==> src/rtl/dma_bus_arbiter.sv <==
// Round-robin arbiter handing the expansion bus to one DMA channel at a time while the CPU is held off through RDY.
// Optional macro X16DMA_CPU_SLOT_EN: every release returns to IDLE so the CPU gets one bus cycle between bursts.
`timescale 1ns/1ps

module dma_bus_arbiter #(
    parameter int NUM_CH    = 4,
    parameter int CHW       = 2,
    parameter int MAX_BURST = 16,
    parameter int HALT_CYC  = 1
) (
    input  logic              PHI2,
    input  logic              RESB,
    input  logic [NUM_CH-1:0] REQ,
    output logic [NUM_CH-1:0] GNT,
    output logic              BUSEN,
    output logic              RDYOE,
    output logic [CHW-1:0]    ACTIVE_CH,
    output logic              BURST_END
);

    localparam int CNTW = (MAX_BURST < 2) ? 1 : $clog2(MAX_BURST + 1);

    typedef enum logic [1:0] {
        IDLE,
        HALT,
        GRANT,
        RELEASE
    } state_t;

    state_t            state_q, state_d;
    logic [CHW-1:0]    ptr_q, ptr_d;
    logic [CHW-1:0]    active_q, active_d;
    logic [1:0]        halt_q, halt_d;
    logic [CNTW-1:0]   cnt_q, cnt_d;
    logic [NUM_CH-1:0] gnt_q, gnt_d;
    logic              busen_q, busen_d;
    logic              rdyoe_q, rdyoe_d;
    logic              bend_q, bend_d;

    logic              any_req;
    logic [CHW-1:0]    next_ptr;
    logic [CHW-1:0]    base;
    logic [CHW-1:0]    win_idx;

    assign any_req  = |REQ;
    assign next_ptr = (active_q == CHW'(NUM_CH - 1)) ? '0 : active_q + CHW'(1);
    // Leaving RELEASE arbitrates from the pointer that is being written on that same edge.
    assign base     = (state_q == RELEASE) ? next_ptr : ptr_q;

    // Scan from the highest offset down so the requester closest to base is assigned last and wins.
    always_comb begin
        win_idx = base;
        for (int i = NUM_CH - 1; i >= 0; i--) begin
            if (REQ[CHW'((int'(base) + i) % NUM_CH)]) begin
                win_idx = CHW'((int'(base) + i) % NUM_CH);
            end
        end
    end

    always_comb begin
        // NOTE: every variable gets a default before the case so no path leaves one unassigned, which would infer a latch.
        state_d  = state_q;
        ptr_d    = ptr_q;
        active_d = active_q;
        halt_d   = halt_q;
        cnt_d    = cnt_q;
        bend_d   = 1'b0;

        case (state_q)
            IDLE: begin
                if (any_req) begin
                    active_d = win_idx;
                    halt_d   = 2'd1;
                    state_d  = HALT;
                end
            end
            HALT: begin
                if (!any_req) begin
                    state_d = RELEASE;
                end else if (halt_q == 2'(HALT_CYC)) begin
                    active_d = win_idx;
                    cnt_d    = CNTW'(1);
                    state_d  = GRANT;
                end else begin
                    halt_d = halt_q + 2'd1;
                end
            end
            GRANT: begin
                if (!REQ[active_q]) begin
                    state_d = RELEASE;
                end else if (MAX_BURST != 0 && cnt_q == CNTW'(MAX_BURST)) begin
                    state_d = RELEASE;
                    bend_d  = 1'b1;
                end else if (cnt_q != '1) begin
                    cnt_d = cnt_q + CNTW'(1);
                end
            end
            RELEASE: begin
                ptr_d = next_ptr;
`ifdef X16DMA_CPU_SLOT_EN
                state_d = IDLE;
`else
                if (any_req) begin
                    active_d = win_idx;
                    cnt_d    = CNTW'(1);
                    state_d  = GRANT;
                end else begin
                    state_d = IDLE;
                end
`endif
            end
            default: state_d = IDLE;
        endcase

        // Outputs are decoded from the next state so they leave the flops aligned with it.
        gnt_d = '0;
        if (state_d == GRANT) begin
            gnt_d[active_d] = 1'b1;
        end
        busen_d = (state_d == GRANT);
        rdyoe_d = (state_d != IDLE);
    end

    always_ff @(posedge PHI2) begin
        // NOTE: non-blocking assignments so every flop samples pre-edge values regardless of statement order.
        if (!RESB) begin
            state_q  <= IDLE;
            ptr_q    <= '0;
            active_q <= '0;
            halt_q   <= '0;
            cnt_q    <= '0;
            gnt_q    <= '0;
            busen_q  <= 1'b0;
            rdyoe_q  <= 1'b0;
            bend_q   <= 1'b0;
        end else begin
            state_q  <= state_d;
            ptr_q    <= ptr_d;
            active_q <= active_d;
            halt_q   <= halt_d;
            cnt_q    <= cnt_d;
            gnt_q    <= gnt_d;
            busen_q  <= busen_d;
            rdyoe_q  <= rdyoe_d;
            bend_q   <= bend_d;
        end
    end

    assign GNT       = gnt_q;
    assign BUSEN     = busen_q;
    assign RDYOE     = rdyoe_q;
    assign ACTIVE_CH = active_q;
    assign BURST_END = bend_q;

endmodule

==> config.mk <==
export PLATFORM = ihp-sg13g2
export DESIGN_NAME = dma_bus_arbiter
export DESIGN_NICKNAME = d
export VERILOG_FILES = /design/src/rtl/dma_bus_arbiter.sv
export SDC_FILE = /design/constraint.sdc
export NUM_CORES = 1
export LEC_CHECK = 0
export CAP_MARGIN = 20
export CORE_MARGIN = 20
export CORE_UTILIZATION = 50
export CTS_BUF_LIST = sg13g2_buf_4
export CTS_CLUSTER_SIZE = 5
export DETAILED_ROUTE_END_ITERATION = 8
export DONT_BUFFER_PORTS = 1
export GPL_TIMING_DRIVEN = 0
export PLACE_DENSITY = 0.69
export SYNTH_ARGS = -nofsm -noshare
export SYNTH_HDL_FRONTEND = slang
export SYNTH_SLANG_ARGS = --single-unit
==> constraint.sdc <==
create_clock -name PHI2 -period 1.5 [get_ports PHI2]
set_clock_uncertainty 0.05 [all_clocks]
set_input_delay 0.225 -clock PHI2 [delete_from_list [all_inputs] [get_ports PHI2]]
set_output_delay 0.225 -clock PHI2 [all_outputs]
set_load 0.005 [all_outputs]
==> summary.txt <==
Run status
  – Outcome: complete, no violations

Finish
  – Nets: 173
  – Post-synthesis to final-layout area growth: 13.0%
  – Layout Utilization: 61.6%
  – Fraction of layout cells with a size suffix above 1: 9.70%
  – Antenna diodes: 0

Placement
  – Place WS: 0.00955 ns
  – # port buffers: 0
  – GP Congestion: 0.469
  – Post-detail-place hpwl: 2.69 mm

Routing
  – DR iter-0 viols: 87
  – Via Count: 1,012
  – Final wirelength: 3.56 mm
  – Drt pass-1 iters: 4
  – Drt wl/cell: 21.6 um
  – Routed Antenna Nets: 0
  – # DRC: 0
  – Vias per Instance: 6.13

Yosys
  – Synth warn: 1
  – Mean Syn Cell Area: 15.8 um^2
  – Mapped Area: 2140 um^2
  – Syn Inst Count: 135
  – Seq/Total Area, Yosys: 45.9%
  – #FFs+latches synth: 20
  – Synth cell types: 30

Global route
  – Pin count of the biggest net entering global routing: 9
  – First-pass GRT wire length: 5.96 mm
  – Vias in the first global route: 995
  – Total GRT Usage: 4.98%
  – GRT Residual Overflow: 0
  – Antenna violations before repair: 0

Floorplanning
  – Initial Util: 54.5%
  – Core region area: 3920 um^2
  – Die area: 11,100 um^2
  – Well Taps: 0
  – Rows: 16
  – Ports: 15
  – Die width: 105 um
  – Die height: 105 um

Timing
  – Pins over their fanout limit: 0
  – Fmax: 708 MHz
  – Slew Limit Fails: 0
  – Final period util: 94.1%
  – Tmin final: 1.41 ns
  – Slew margin rel.: 90.0%
  – Slew @ Worst Pin: 0.251 ns
  – Hold Vio Cnt, Final: 0
  – # setup viols final: 0
  – Fin worst setup slack: 0.0882 ns

Worst setup path
  – CP required: 1.52 ns
  – CP Max Fanout: 8
  – Setup crit start kind: flop
  – Crit path kind: flop to flop
  – Crit. End Element: flop
  – Worst path arrival time: 1.43 ns

Clocking
  – Post-CTS Hold Buffers: 0
  – Longest Clk Path Bufs: 2
  – Clk slew on worst S/H paths: 0.05 ns
  – Clock Sinks: 20
  – CTS H-Tree Depth: 2
  – CTS tree: done
  – Root Driver: buf_4
  – CTS buffer count: 5
  – Clock Latency Late Sink: 0.19 ns

Power and ir drop
  – LEAKAGE: 104 nW
  – Switch share: 19.0%
  – Worst vdd ir: 4280 uV
  – Pwr/cell area: 494 nW/um^2
  – Switching pwr: 0.000226 W
  – Comb power frac: 14.1%
  – P_int: 0.000966 W
  – Reg power frac: 65.9%
  – Clock power share: 20.0%

Job
  – Max_cap viols: 0

Worst hold path
  – Hold WC Path Type: input pin to flop
[per-layer routing]
metal | up-vias | global-route usage [%] | wire (um) | share of wire [%]
Metal1 | 534 | - | - | -
Metal2 | 453 | 12.8 | 1890 | 53
Metal3 | 23 | 7.77 | 1590 | 45
Metal4 | 2 | 0 | 73 | 2.1
Metal5 | - | 0 | 5 | 0.14
[kinds of logic (layout without fill, tap and decap cells)]
kind of cell | after synthesis | after routing | share of synthesized area [%]
AO/OA/AOI/OAI | 30 | 30 | 15.3
XOR/XNOR | 1 | 1 | 0.680
buffers and inverters | 14 | 25 | 5.78
flip-flops | 20 | 20 | 45.9
multiplexers | 4 | 4 | 4.33
other | 1 | 20 | 0.340
AND/OR/NAND/NOR | 65 | 65 | 27.7
[repair_timing]
item / in CTS / in global routing
endpoints found under the setup margin: 4 / 8
endpoints found under the hold margin: 0 / 0
resized for setup: 0 / 7
setup buffers: 1 / 1
pin swaps: 0 / 5
[sequential cells by signal, summed over array words and instances (netlist names)]
name / cells
halt_q: 2
state_q: 2
RDYOE: 1
BUSEN: 1
GNT: 4
BURST_END: 1
cnt_q: 5
ACTIVE_CH: 2
ptr_q: 2
[cell usage in the layout (no fill, tap or decap), drive strengths merged]
master,n
a21o,5
a21oi,9
a221oi,6
a22oi,2
and2,6
and3,1
and4,2
buf,15
dfrbpq,20
inv,10
mux2,3
mux4,1
nand2,14
nand2b,5
nand3,2
nand3b,3
nand4,3
nor2,10
nor2b,5
nor3,6
nor4,2
o21ai,8
or2,5
or4,1
tiehi,20
xnor2,1
[Yosys cell counts]
cell | instances | area, um^2
nor4_1 | 2 | 21.8
a21oi_1 | 9 | 81.6
buf_4 | 1 | 14.5
inv_1 | 10 | 54.4
or4_1 | 1 | 14.5
and2_2 | 1 | 10.9
nand4_1 | 3 | 32.7
and4_1 | 2 | 29.0
buf_1 | 1 | 7.26
xnor2_1 | 1 | 14.5
o21ai_1 | 8 | 72.6
tiehi | 1 | 7.26
nand3b_1 | 3 | 38.1
nand2b_1 | 5 | 45.4
buf_8 | 2 | 47.2
a22oi_1 | 2 | 21.7
mux4_1 | 1 | 38.1
and3_2 | 1 | 12.7
mux2_1 | 3 | 54.4
nor3_1 | 6 | 54.4
nand2_1 | 13 | 94.3
nor2b_1 | 5 | 45.4
and2_1 | 5 | 45.4
or2_1 | 5 | 45.4
dfrbpq_1 | 20 | 980
nor2_1 | 10 | 72.6
nand2_2 | 1 | 10.9
nand3_1 | 2 | 18.1
a21o_1 | 5 | 63.5
a221oi_1 | 6 | 87.1
[stage by stage]
| step | cells | TNS, ns | power (W) | hold WS, ns | area (um^2) |
|---|---|---|---|---|---|
| after global routing | 165 | -0.00647 | 0.00124 | 0.0780 | 2410 |
| after floorplan | 154 | 0 | 0.000915 | 0.207 | 2270 |
| after CTS | 164 | 0 | 0.00119 | 0.0770 | 2380 |
| after global placement | 154 | 0 | 0.000944 | 0.219 | 2270 |
| final | 165 | 0 | 0.00119 | 0.0801 | 2410 |
| after detailed placement | 158 | 0 | 0.000951 | 0.227 | 2300 |
[power by group through the flow]
stage,sequential (W),clock [W],combinational (W)
finish,0.000786,0.000239,0.000168
floorplan,0.000786,0,0.000130
detailed placement,0.000794,0,0.000157
global route,0.000789,0.000264,0.000188
CTS,0.000785,0.000248,0.000160
global placement,0.000793,0,0.000151
[layout make-up]
type / instances / area (um^2)
tie cells: 20 / 145
clock buffers: 5 / 72.6
inverters: 10 / 54.4
flip-flops and latches: 20 / 983
fillers: 212 / 1510
multi-input cells: 100 / 1030
plain buffers: 4 / 68.9
repair buffers: 6 / 58.1
[final timing paths]
check                            to                   start  cells after the start  slack (ns)
max               GNT[3]$_SDFF_PN0_   state_q[1]$_SDFF_PN0_                      8        0.09
min           cnt_q[0]$_SDFFE_PN0P_                    RESB                      2        0.08
max reg2reg       GNT[3]$_SDFF_PN0_   state_q[1]$_SDFF_PN0_                      8        0.09
min reg2reg  halt_q[1]$_SDFFE_PN0P_  halt_q[1]$_SDFFE_PN0P_                      2        0.24
[critical path, stage by stage, from the launching register on]
cell and delay (ns):
dfrbpq_2 0.21, buf_8 0.08, buf_4 0.10, and2_2 0.14, o21ai_1 0.07, a22oi_1 0.10, nand4_1 0.20, a221oi_1 0.21
and2_1 0.13
Power figures use the tool's default switching activity.
